$ cat src/rtl/seg7_pkg.sv
// ----------------------------------------------------------------------------
// seg7_pkg : segment codes, decoded digit record and filter states
// Rev 1.0
// ----------------------------------------------------------------------------
`default_nettype none

package seg7_pkg;

  // Active-low a..g codes, bit 0 = a ... bit 6 = g; shared with the encoder
  localparam logic [6:0] SEG_0     = 7'h40;
  localparam logic [6:0] SEG_1     = 7'h79;
  localparam logic [6:0] SEG_2     = 7'h24;
  localparam logic [6:0] SEG_3     = 7'h30;
  localparam logic [6:0] SEG_4     = 7'h19;
  localparam logic [6:0] SEG_5     = 7'h12;
  localparam logic [6:0] SEG_6     = 7'h02;
  localparam logic [6:0] SEG_7     = 7'h78;
  localparam logic [6:0] SEG_8     = 7'h00;
  localparam logic [6:0] SEG_9     = 7'h10;
  localparam logic [6:0] SEG_BLANK = 7'h7F;

  typedef struct packed {
    logic [3:0] bcd;
    logic       dp;
    logic       blank;
    logic       err;
  } digit_t;

  typedef enum logic [1:0] {
    IDLE   = 2'd0,
    SETTLE = 2'd1,
    HELD   = 2'd2
  } state_t;

endpackage

`default_nettype wire

$ cat src/rtl/seg7_pattern_decode.sv
// ----------------------------------------------------------------------------
// seg7_pattern_decode : active-low segment pattern to BCD/dp/blank/err
// Rev 1.0
// ----------------------------------------------------------------------------
`default_nettype none

module seg7_pattern_decode
  import seg7_pkg::*;
(
  input  logic [7:0] seg,
  output digit_t     digit
);

  always_comb begin
    digit    = '0;
    digit.dp = ~seg[7];
    case (seg[6:0])
      SEG_0:     digit.bcd = 4'd0;
      SEG_1:     digit.bcd = 4'd1;
      SEG_2:     digit.bcd = 4'd2;
      SEG_3:     digit.bcd = 4'd3;
      SEG_4:     digit.bcd = 4'd4;
      SEG_5:     digit.bcd = 4'd5;
      SEG_6:     digit.bcd = 4'd6;
      SEG_7:     digit.bcd = 4'd7;
      SEG_8:     digit.bcd = 4'd8;
      SEG_9:     digit.bcd = 4'd9;
      SEG_BLANK: digit.blank = 1'b1;
      default:   digit.err = 1'b1;
    endcase
  end

endmodule

`default_nettype wire

$ cat src/rtl/seg7_capture_decode.sv
// ----------------------------------------------------------------------------
// seg7_capture_decode : glitch-filtered capture of a multiplexed 7-seg bus
// Rev 1.0
// ----------------------------------------------------------------------------
`default_nettype none

module seg7_capture_decode
  import seg7_pkg::*;
#(
  parameter int DIGITS = 4,
  parameter int STABLE = 4
) (
  input  logic                  clk,
  input  logic                  rst_n,
  input  logic [7:0]            seg_n,
  input  logic [DIGITS-1:0]     an_n,
  output logic [4*DIGITS-1:0]   frame_bcd,
  output logic [DIGITS-1:0]     frame_dp,
  output logic [DIGITS-1:0]     frame_blank,
  output logic [DIGITS-1:0]     frame_err,
  output logic                  frame_valid,
  input  logic                  frame_ready,
  output logic                  overrun,
  input  logic                  clr_overrun
);

  localparam logic [7:0] STABLE_C = 8'(STABLE);

  logic [7:0]        seg_m;
  logic [7:0]        s_seg;
  logic [DIGITS-1:0] an_m;
  logic [DIGITS-1:0] s_an;

  // Bus idles high, so the synchronizer resets to all ones
  always_ff @(posedge clk or negedge rst_n) begin
    if (!rst_n) begin
      seg_m <= '1;
      s_seg <= '1;
      an_m  <= '1;
      s_an  <= '1;
    end else begin
      seg_m <= seg_n;
      s_seg <= seg_m;
      an_m  <= an_n;
      s_an  <= an_m;
    end
  end

  digit_t dec;

  seg7_pattern_decode u_decode (
    .seg   (s_seg),
    .digit (dec)
  );

  state_t            state;
  state_t            state_nx;
  logic [7:0]        cnt;
  logic [7:0]        cnt_nx;
  logic [7:0]        ref_seg;
  logic [DIGITS-1:0] ref_an;
  logic              ref_ld;
  logic              wr_en;
  logic              one_low;
  logic              changed;

  assign one_low = $onehot(~s_an);
  assign changed = (s_seg != ref_seg) || (s_an != ref_an);

  always_ff @(posedge clk or negedge rst_n) begin
    if (!rst_n) begin
      state <= IDLE;
    end else begin
      state <= state_nx;
    end
  end

  always_comb begin
    state_nx = state;
    cnt_nx   = cnt;
    ref_ld   = 1'b0;
    wr_en    = 1'b0;
    case (state)
      IDLE: begin
        if (one_low) begin
          ref_ld   = 1'b1;
          cnt_nx   = 8'd1;
          state_nx = SETTLE;
        end
      end
      SETTLE: begin
        if (changed) begin
          state_nx = IDLE;
        end else begin
          cnt_nx = cnt + 8'd1;
          if (cnt_nx >= STABLE_C) begin
            wr_en    = 1'b1;
            state_nx = HELD;
          end
        end
      end
      HELD: begin
        if (changed) begin
          state_nx = IDLE;
        end
      end
      default: state_nx = IDLE;
    endcase
  end

  always_ff @(posedge clk or negedge rst_n) begin
    if (!rst_n) begin
      cnt     <= '0;
      ref_seg <= '1;
      ref_an  <= '1;
    end else begin
      cnt <= cnt_nx;
      if (ref_ld) begin
        ref_seg <= s_seg;
        ref_an  <= s_an;
      end
    end
  end

  // ref_an is one-hot low whenever a write fires, so it doubles as the slot select
  logic [DIGITS-1:0] wr_mask;
  logic [DIGITS-1:0] slot_full;
  logic              all_full;
  logic              load;

  assign wr_mask  = wr_en ? ~ref_an : '0;
  assign all_full = &slot_full;
  assign load     = all_full && (!frame_valid || frame_ready);

  always_ff @(posedge clk or negedge rst_n) begin
    if (!rst_n) begin
      slot_full <= '0;
    end else begin
      slot_full <= (all_full ? '0 : slot_full) | wr_mask;
    end
  end

  for (genvar i = 0; i < DIGITS; i++) begin : g_slot
    digit_t slot_q;
    digit_t frame_q;

    always_ff @(posedge clk or negedge rst_n) begin
      if (!rst_n) begin
        slot_q  <= '0;
        frame_q <= '0;
      end else begin
        if (load) begin
          frame_q <= slot_q;
        end
        if (wr_mask[i]) begin
          slot_q <= dec;
        end
      end
    end

    assign frame_bcd[4*i +: 4] = frame_q.bcd;
    assign frame_dp[i]         = frame_q.dp;
    assign frame_blank[i]      = frame_q.blank;
    assign frame_err[i]        = frame_q.err;
  end

  always_ff @(posedge clk or negedge rst_n) begin
    if (!rst_n) begin
      frame_valid <= 1'b0;
      overrun     <= 1'b0;
    end else begin
      if (load) begin
        frame_valid <= 1'b1;
      end else if (frame_valid && frame_ready) begin
        frame_valid <= 1'b0;
      end
      // A dropped frame wins over a same-cycle clear
      if (all_full && !load) begin
        overrun <= 1'b1;
      end else if (clr_overrun) begin
        overrun <= 1'b0;
      end
    end
  end

endmodule

`default_nettype wire

$ cat config.mk
export PLATFORM = asap7
export DESIGN_NAME = seg7_capture_decode
export DESIGN_NICKNAME = d
export VERILOG_FILES = /design/src/rtl/seg7_pkg.sv /design/src/rtl/seg7_pattern_decode.sv /design/src/rtl/seg7_capture_decode.sv
export SDC_FILE = /design/constraint.sdc
export NUM_CORES = 1
export LEC_CHECK = 0
export ABC_AREA = 0
export BUFFER_PORTS_ARGS = -buffer_cell BUFx4_ASAP7_75t_R
export CORE_ASPECT_RATIO = 0.8
export CORE_MARGIN = 1.5
export CORE_UTILIZATION = 28
export CORNER = BC
export DETAILED_ROUTE_END_ITERATION = 10
export PLACE_DENSITY_LB_ADDON = 0.3
export SLEW_MARGIN = 20
export SYNTH_ARGS = -nofsm -noshare
export SYNTH_HDL_FRONTEND = slang
export SYNTH_HIERARCHICAL = 1
export SYNTH_MINIMUM_KEEP_SIZE = 0
export SYNTH_SLANG_ARGS = --single-unit
$ cat constraint.sdc
# times in ps, capacitances in fF
create_clock -name clk -period 190 [get_ports clk]
set_input_delay 9.5 -clock clk [delete_from_list [all_inputs] [get_ports clk]]
set_output_delay 9.5 -clock clk [all_outputs]
set_load 0.5 [all_outputs]
==> flow_summary_export.csv, run 1 <==
group,metric,value,unit
drt,vias_per_cell,6.047,
floorplan,core,262.0,sq um
floorplan,die_width,21.33,um
finish,fin_nets,773,
sta,min_period,203.9,ps
finish,multiInputGateArea,27.70,sq um
drt,ant_nets,0,
sta,tns,-473.4,ps
finish,drive_above_1_share,0.4008,
pwr,p_per_area,15090,nW/um^2
synthesis,yosysWarnings,33,
sta,relSlewSlack,0.6979,
placement,place_area,90.29,sq um
worst_setup_path,path_max_fanout,8,
hold_path,min-delay-start,"seg_n[4]",
floorplan,num_io_pins,46,
sta,fmaxAchievable,4904,MHz
placement,port_buffers,45,
sta,finalHoldViolations,0,
drt,totalWireLength,1.495,mm
worst_setup_path,cp_data_required_time,238,ps
run_status,failed_checks,"setup timing",
worst_setup_path,r2r-end,"g_slot[0].slot_q[5]",
pwr,vdd_ir_drop_max,5.554,mV
clock_network,cts_tree,"done",
pwr,p_leak,0.05217,uW
clock_network,cts_inserted_buffers,9,
global_routing,grt_max_degree,55,
clock_network,clk_latency,51,ps
finish,instances_no_fill,867,
synthesis,synth_seq_cells,108,
pwr,power.total,1473,uW
floorplan,start_util,0.2874,
global_routing,grt_pass1_vias,5061,
global_routing,grt_usage,0.05063,
floorplan,dieArea,376.8,sq um
sta,min_period_over_period,1.073,
sta,skew,4.387,ps
placement,dp_cells,784,
worst_setup_path,crit_type,"register to register",
sta,rsz0062_at_grt,"yes",
sta,worst_slack,-13.93,ps
synthesis,seq_area_frac_synth,0.5439,
sta,tightest_slew,96.67,ps
worst_setup_path,crit_arrival,252,ps
finish,finalInstanceArea,97.63,sq um
clock_network,htree_levels,3,
finish,diodes,0,
synthesis,syn_inst,497,
finish,area_growth,29.69,%
clock_network,clkSinkCount,108,
finish,fillers,1236,
clock_network,root_buffer,"BUFx4",
clock_network,clk_pin_slew,24,ps
sta,finalSetupViolCount,49,
hold_path,worst_hold_path.num_cells,5,
drt,wl_m2,623,um
worst_setup_path,start_kind,"register",
floorplan,placementRows,53,
synthesis,syn_area,75.28,sq um
synthesis,synthArstFlopShare,1.000,
global_routing,grt_overflow,0,
drt,dr.pass1.iters,3,
drt,drc,0,
worst_setup_path,r2r_slack,-14,ps
global_routing,grt_first_pass_wirelength,2.470,mm
drt,vias,5243,
worst_setup_path,reg2reg_depth,5,
drt,drt_first_iter_violations,96,
clock_network,max-clock-path-buffers,2,
synthesis,avgSynthCellArea,0.1515,sq um
worst_setup_path,cp-startpoint,"ref_an[0]",
drt,route.m3.wl,744,um
worst_setup_path,end_kind,"register",
run_status,status,"finished, violations left",
placement,dpl.hpwl,1.109,mm
synthesis,synth_ff_type,"DFFASRHQNx1",
synthesis,ys_types,37,
drt,dr_wl_m4,103,um
drt,wl_per_cell,1.724,um
hold_path,min_path_type,"input port to register",
placement,place.gp.congestion,0.5501,
hold_path,holdPathEnd,"seg_m[4]",
run,maxCapViolations,0,
finish,register_area,40.94,sq um
floorplan,die_y,17.67,um
sta,finalMaxSlewViolations,0,
worst_setup_path,reg2reg_from,"ref_an[0]",
finish,layout_common_cells,"DFFASRHQNx1, TIEHIx1, INVx1",
==> worst max-delay path by stage <==
| stage | depth (start not counted) | to | slack, ps |
|---|---|---|---|
| after floorplan | 6 | cnt[0] | -19 |
| after global placement | 5 | g_slot[0].slot_q[5] | -10 |
| after detailed placement | 5 | g_slot[0].slot_q[5] | -14 |
| after CTS | 5 | g_slot[0].slot_q[1] | -11 |
| after global routing | 5 | g_slot[0].slot_q[2] | -18 |
| final | 5 | g_slot[0].slot_q[5] | -14 |
==> registers in the layout, indices dropped and copies added (netlist names), 8 cells and up <==
name and cells:
g_slot.slot_q 28, frame_bcd 16, cnt 8, ref_seg 8
s_seg 8, seg_m 8
==> critical path, cell delays in order (launching register included) <==
cell and delay [ps]:
DFFASRHQNx1 48, XOR2x2 25, OR4x1 32, OR2x2 23, OR5x2 50, OA21x2 21
==> layer usage <==
layer / vias up / track usage
M1: 2027 / -
M2: 2948 / 0.1178
M3: 232 / 0.1043
M4: 34 / 0.01453
M5: 2 / 0.009164
M6: 0 / 0
M7: - / 0
==> cell usage after synthesis (all sizes together), types with 8 or more instances <==
| library cell | instances | area, sq um |
|---|---|---|
| DFFASRHQN | 108 | 40.94 |
| INV | 96 | 4.214 |
| OA21 | 72 | 7.348 |
| OR3 | 37 | 3.266 |
| AO21 | 36 | 3.164 |
| BUF | 26 | 2.683 |
| NAND2 | 24 | 2.216 |
| OR4 | 15 | 1.589 |
| OAI21 | 14 | 1.633 |
| XOR2 | 12 | 1.939 |
| NOR2 | 11 | 1.021 |
| AND4 | 10 | 1.079 |
| OR2 | 8 | 0.6998 |
==> repair_timing <==
item | in CTS | in global routing
setup endpoints to repair | 49 | 49
gates cloned | 1 | 0
hold buffers | 57 | 1
endpoints found under the hold margin | 40 | 3
setup buffers | 8 | 1
gates resized for setup | 8 | 2
pin swaps | 19 | 15
==> power by group <==
group / internal (uW) / total (uW) / switching (uW)
sequential: 637 / 665 / 27.7
combinational: 208 / 371 / 163
clock: 145 / 437 / 292
==> kinds of logic (layout without fill, tap and decap cells) <==
| family | Yosys count | after routing | share of synthesized area |
|---|---|---|---|
| AO/OA/AOI/OAI | 128 | 128 | 0.1745 |
| XOR/XNOR | 15 | 15 | 0.03215 |
| buffers and inverters | 122 | 279 | 0.09161 |
| flip-flops | 108 | 108 | 0.5439 |
| other | 1 | 108 | 0.0005811 |
| AND/OR/NAND/NOR | 123 | 123 | 0.1573 |
==> metrics by stage <==
step	hold WS, ps	utilization	worst slack, ps
after global routing	4.302	0.3727	-18.25
after detailed placement	15.80	0.3447	-13.59
after CTS	0.07450	0.3716	-11.24
after floorplan	-16.29	-	-18.85
after global placement	15.78	0.3447	-9.639
final	7.403	0.3727	-13.93
==> layout make-up <==
class,instances,share of cell area
tie cells,108,0.04839
clock inverters,4,0.006422
well taps,106,0.03166
repair buffers,168,0.1564
clock buffers,11,0.01090
flip-flops and latches,108,0.4194
multi-input cells,266,0.2838
inverters,96,0.04316
(Power assumes the default switching activity.)
==> inputs of run 2 (changes only) <==
--- a/config.mk
+++ b/config.mk
@@ -6,7 +6,7 @@
 export NUM_CORES = 1
 export LEC_CHECK = 0
 export ABC_AREA = 0
-export BUFFER_PORTS_ARGS = -buffer_cell BUFx4_ASAP7_75t_R
+export BUFFER_PORTS_ARGS = -buffer_cell BUFx2_ASAP7_75t_R
 export CORE_ASPECT_RATIO = 0.8
 export CORE_MARGIN = 1.5
 export CORE_UTILIZATION = 28
==> flow_summary_export.csv, run 2 (synthesis gave the netlist of run 1 again) <==
group,metric,value,unit
worst_setup_path,cp_data_required_time,229,ps
worst_setup_path,crit_type,"register to register",
drt,ant_nets,0,
finish,area_growth,30.10,%
sta,finalHoldViolations,0,
pwr,clock_power_share,0.342,
finish,drive_above_1_share,0.4114,
drt,dr.pass1.iters,3,
drt,drc,0,
pwr,p_per_area,15890,nW/um^2
finish,largest_register,"g_slot.slot_q",
finish,instances_no_fill,879,
global_routing,grt_pass1_vias,4899,
clock_network,clkSinkCount,108,
finish,diodes,0,
clock_network,root_buffer,"BUFx4",
placement,port_buffers,45,
clock_network,clk_latency,54,ps
floorplan,dieArea,376.8,sq um
finish,fin_nets,784,
sta,fmaxAchievable,4942,MHz
run_status,status,"finished, violations left",
worst_setup_path,end_kind,"register",
global_routing,grt_usage,0.05104,
pwr,p_sw_frac,0.3280,
pwr,p_leak,0.05181,uW
finish,largest_register_ffs,28,
sta,min_period_over_period,1.065,
global_routing,grt_overflow,0,
worst_setup_path,path_max_fanout,6,
sta,relSlewSlack,0.7799,
finish,layout_common_cells,"BUFx2, DFFASRHQNx1, TIEHIx1",
hold_path,min_path_type,"input port to register",
run,maxCapViolations,0,
placement,dpl_worst_slack,-17.13,ps
drt,vias,5243,
floorplan,num_io_pins,46,
clock_network,max-clock-path-buffers,2,
floorplan,die_width,21.33,um
drt,wl_per_cell,1.693,um
pwr,power.switching,510.5,uW
sta,rsz0062_at_grt,"yes",
pwr,pwr-share-seq,0.427,
sta,finalMaxSlewViolations,0,
pwr,vdd_ir_drop_max,5.733,mV
global_routing,use_m4,0.01699,
global_routing,grt_max_degree,29,
floorplan,placementRows,53,
run_status,failed_checks,"setup timing",
clock_network,cts_inserted_buffers,9,
floorplan,core,262.0,sq um
finish,fillers,1329,
drt,totalWireLength,1.488,mm
placement,place.gp.congestion,0.5512,
global_routing,grt_first_pass_wirelength,2.466,mm
worst_setup_path,crit_arrival,241,ps
sta,min_period,202.3,ps
clock_network,htree_levels,3,
finish,layout_commonest_cell,"BUFx2",
worst_setup_path,start_kind,"register",
global_routing,busiest_layer,"M2",
clock_network,cts_tree,"done",
placement,dpl.hpwl,1.057,mm
clock_network,clk_pin_slew,26,ps
pwr,power_frac_comb,0.231,
sta,worst_slack,-12.34,ps
floorplan,die_y,17.67,um
global_routing,grtUsagem2,0.1211,
global_routing,grt.m3_usage,0.1007,
sta,finalSetupViolCount,48,
worst_setup_path,r2r_slack,-12,ps
floorplan,start_util,0.2874,
sta,tightest_slew,70.43,ps
placement,dp_cells,783,
sta,skew,5.719,ps
drt,drt_first_iter_violations,58,
drt,vias_per_cell,5.965,
pwr,p_int,1046,uW
run 2: changes by cell type in the layout (fill, tap and decap cells not counted), moves of 2 or more:
| cell | before | now |
|---|---|---|
| BUFx4 | 54 | 9 |
| INVx4 | 2 | 0 |
| BUFx2 | 60 | 114 |
| BUFx12 | 0 | 2 |
| BUFx3 | 52 | 50 |
| INVx5 | 1 | 3 |
| BUFx4f | 0 | 2 |
run 2: worst paths after layout:
path | from | to | cells past startpoint
worst max-delay path | ref_seg[6] | cnt[0] | 5
worst min-delay path | frame_ready | frame_valid | 5
worst max register to register | ref_seg[6] | cnt[0] | 5
worst min register to register | seg_m[2] | s_seg[2] | 1
max in group asynchronous | rst_n | ref_seg[5] | 5
min in group asynchronous | rst_n | g_slot[2].slot_q[2] | 5
run 2: worst max-delay path: stages, from the launching register on:
cell and delay, ps:
DFFASRHQNx1 47, XOR2x2 25, OR4x2 39, OR4x2 42, NAND2x2 16, OA21x2 18
run 2: per-layer routing:
layer,routed length (um),vias up
M6,0,0
M4,96,31
M7,0,-
M1,-,2050
M5,23,0
M3,728,198
M2,640,2964
run 2: repair_timing:
item,in CTS,in global routing
hold buffers,70,0
pin swaps,16,7
gates cloned,1,0
setup buffers,8,1
endpoints found under the setup margin,49,49
endpoints found under the hold margin,92,0
resized for setup,5,10
run 2: metrics by stage:
step | hold WS, ps | util | setup TNS (ps) | area (sq um) | power [uW]
3_5_place_dp | 10.65 | 0.3396 | -445.4 | 88.97 | 983.0
4_1_cts | 3.754 | 0.3717 | -485.4 | 97.38 | 1556
3_3_place_gp | 10.55 | 0.3396 | -446.7 | 88.97 | 981.5
6_report | 4.990 | 0.3739 | -429.8 | 97.93 | 1557
2_1_floorplan | -16.29 | - | -582.5 | 80.04 | 882.8
5_1_grt | 3.355 | 0.3739 | -677.7 | 97.93 | 1613
run 2: power groups by stage:
| stage | sequential (uW) | clock, uW | combinational [uW] |
|---|---|---|---|
| finish | 665 | 532 | 360 |
| global route | 668 | 567 | 378 |
| CTS | 665 | 542 | 348 |
| detailed placement | 685 | 0 | 298 |
| global placement | 684 | 0 | 297 |
| floorplan | 685 | 0 | 198 |
run 2: area by class of cell:
type | instances | area [sq um] | area share
clock buffer | 11 | 1.385 | 0.01414
clock inverter | 5 | 1.006 | 0.01027
inverter | 96 | 4.214 | 0.04303
multi-input combinational | 266 | 27.76 | 0.2835
sequential | 108 | 40.94 | 0.4180
tap | 106 | 3.091 | 0.03156
tie | 108 | 4.724 | 0.04824
timing repair buffer | 179 | 14.81 | 0.1513
==> inputs of run 3 (changes only) <==
--- a/config.mk
+++ b/config.mk
@@ -12,6 +12,7 @@
 export CORE_UTILIZATION = 28
 export CORNER = BC
 export DETAILED_ROUTE_END_ITERATION = 10
+export MAX_ROUTING_LAYER = M5
 export PLACE_DENSITY_LB_ADDON = 0.3
 export SLEW_MARGIN = 20
 export SYNTH_ARGS = -nofsm -noshare
==> flow_summary_export.csv, run 3 (synthesis gave the netlist of run 1 again) <==
group,metric,value,unit
placement,dpl.hpwl,1.052,mm
finish,largest_register_ffs,28,
worst_setup_path,path_max_fanout,11,
sta,min_period,205.8,ps
run_status,failed_checks,"setup timing",
pwr,pwr-share-seq,0.452,
worst_setup_path,path_common_cell,"BUFx3",
floorplan,die_width,21.33,um
hold_path,min_path_type,"input port to register",
pwr,vdd_ir_drop_max,4.203,mV
floorplan,num_io_pins,46,
worst_setup_path,crit_chain,"XOR2x2 > OR4x1 > BUFx3 > NOR3x1 > BUFx3 > AO21x1 > OA21x2",
pwr,p_int,989.7,uW
clock_network,cts_tree,"done",
floorplan,placementRows,53,
floorplan,core,262.0,sq um
finish,layout_commonest_cell,"BUFx2",
pwr,clock_power_share,0.311,
drt,ant_nets,0,
run_status,status,"finished, violations left",
clock_network,clk_latency,52,ps
clock_network,clk_pin_slew,23,ps
finish,finalInstanceArea,96.68,sq um
finish,drive_above_1_share,0.4044,
sta,relSlewSlack,0.5890,
sta,tightest_slew,131.5,ps
finish,area_growth,28.43,%
floorplan,dieArea,376.8,sq um
finish,fin_nets,781,
finish,final_util,0.3691,
finish,layout_common_cells,"BUFx2, DFFASRHQNx1, TIEHIx1",
drt,dr.pass1.iters,3,
run,maxCapViolations,0,
sta,rsz0062_at_grt,"yes",
floorplan,die_y,17.67,um
global_routing,grt_max_degree,48,
pwr,power_frac_comb,0.237,
sta,min_period_over_period,1.083,
drt,vias_per_cell,5.976,
worst_setup_path,crit_arrival,244,ps
global_routing,grt_first_pass_wirelength,2.408,mm
drt,totalWireLength,1.499,mm
drt,wl_per_cell,1.713,um
pwr,power.switching,484.8,uW
placement,place_area,88.59,sq um
worst_setup_path,crit_type,"register to register",
sta,fmaxAchievable,4860,MHz
global_routing,grt_pass1_vias,4765,
worst_setup_path,max_stage_delay,50,ps
drt,drt_first_iter_violations,93,
worst_setup_path,crit_path_top_delay_cell,"DFFASRHQNx1",
global_routing,grt_overflow,0,
drt,vias,5229,
sta,finalHoldViolations,0,
sta,worst_slack,-15.78,ps
placement,port_buffers,45,
finish,diodes,0,
placement,place.gp.congestion,0.6004,
worst_setup_path,end_kind,"register",
sta,finalMaxSlewViolations,0,
sta,fin_hold_ws,6.715,ps
clock_network,max-clock-path-buffers,2,
worst_setup_path,cp_data_required_time,228,ps
worst_setup_path,critPathTopFamily,"flip-flops",
finish,largest_register,"g_slot.slot_q",
sta,finalSetupViolCount,49,
pwr,p_sw_frac,0.3288,
floorplan,start_util,0.2874,
clock_network,clkSinkCount,108,
pwr,p_leak,0.05071,uW
worst_setup_path,critical_path_buf_inv_count,2,
pwr,p_per_area,15250,nW/um^2
global_routing,grt_usage,0.06507,
clock_network,cts_inserted_buffers,9,
clock_network,root_buffer,"BUFx4",
drt,drc,0,
worst_setup_path,start_kind,"register",
clock_network,htree_levels,3,
sta,skew,4.643,ps
==> run 3: cell types whose count changed in the layout (fill, tap and decap cells not counted) <==
| cell | before | now |
|---|---|---|
| BUFx8 | 0 | 1 |
| BUFx4f | 2 | 0 |
| NAND2x2 | 8 | 5 |
| INVx3 | 0 | 1 |
| BUFx2 | 114 | 116 |
| INVx5 | 3 | 2 |
| CKINVDCx6p67 | 2 | 0 |
| BUFx6f | 13 | 11 |
| NAND2x1 | 16 | 19 |
| BUFx12 | 2 | 0 |
| CKINVDCx5p33 | 0 | 1 |
==> run 3: final timing paths <==
check	startpoint	to	slack [ps]	cells past startpoint
hold / removal	frame_ready	frame_valid	7	5
min in group asynchronous	rst_n	frame_bcd[11]	7	5
max in group asynchronous	rst_n	ref_seg[1]	111	5
setup / recovery	s_an[1]	g_slot[1].slot_q[3]	-16	7
hold reg to reg	an_m[2]	s_an[2]	29	1
setup reg to reg	s_an[1]	g_slot[1].slot_q[3]	-16	7
==> run 3: final cells by class <==
cell class	instances	area [sq um]
Fill cell	1309	165.3
Multi-Input combinational cell	266	27.59
Clock buffer	11	1.166
Clock inverter	4	0.5978
Tap cell	106	3.091
Sequential cell	108	40.94
Tie cell	108	4.724
Timing Repair Buffer	176	14.36
Inverter	96	4.214
==> run 3: per-layer routing <==
metal	vias up	track usage	wire, um	part of all wire
M7	-	-	0	0
M6	0	-	0	0
M5	0	0.009164	21	0.014
M4	34	0.01791	80	0.053
M3	165	0.09850	728	0.49
M2	2987	0.1181	668	0.45
M1	2043	-	-	-
==> run 3: metrics by stage <==
| step | setup WS [ps] | TNS (ps) | total power [uW] | instances |
|---|---|---|---|---|
| final | -15.78 | -564.0 | 1475 | 875 |
| after global routing | -18.96 | -736.4 | 1527 | 875 |
| after CTS | -14.08 | -467.6 | 1472 | 868 |
| after detailed placement | -18.54 | -474.2 | 979.4 | 780 |
| after global placement | -15.34 | -424.8 | 978.2 | 780 |
| after floorplan | -18.85 | -582.5 | 882.8 | 604 |
==> run 3: what timing repair did <==
action	CTS	global route
endpoints found under the setup margin	49	50
hold endpoints to repair	122	5
pin swaps	19	2
gates resized for setup	4	3
setup buffers	7	2
hold buffers	65	5
gates cloned	1	0
==> run 3: power groups by stage <==
stage,registers [uW],logic (uW),clock network (uW)
after detailed placement,685,294,0
after CTS,666,338,468
final,666,350,459
after global routing,669,368,490
after global placement,684,294,0
after floorplan,685,198,0
==> run 3: worst reg2reg max path: stages (launching register included) <==
cell and delay (ps):
DFFASRHQNx1 50, XOR2x2 24, OR4x1 32, BUFx3 17, NOR3x1 14, BUFx3 23
AO21x1 18, OA21x2 16
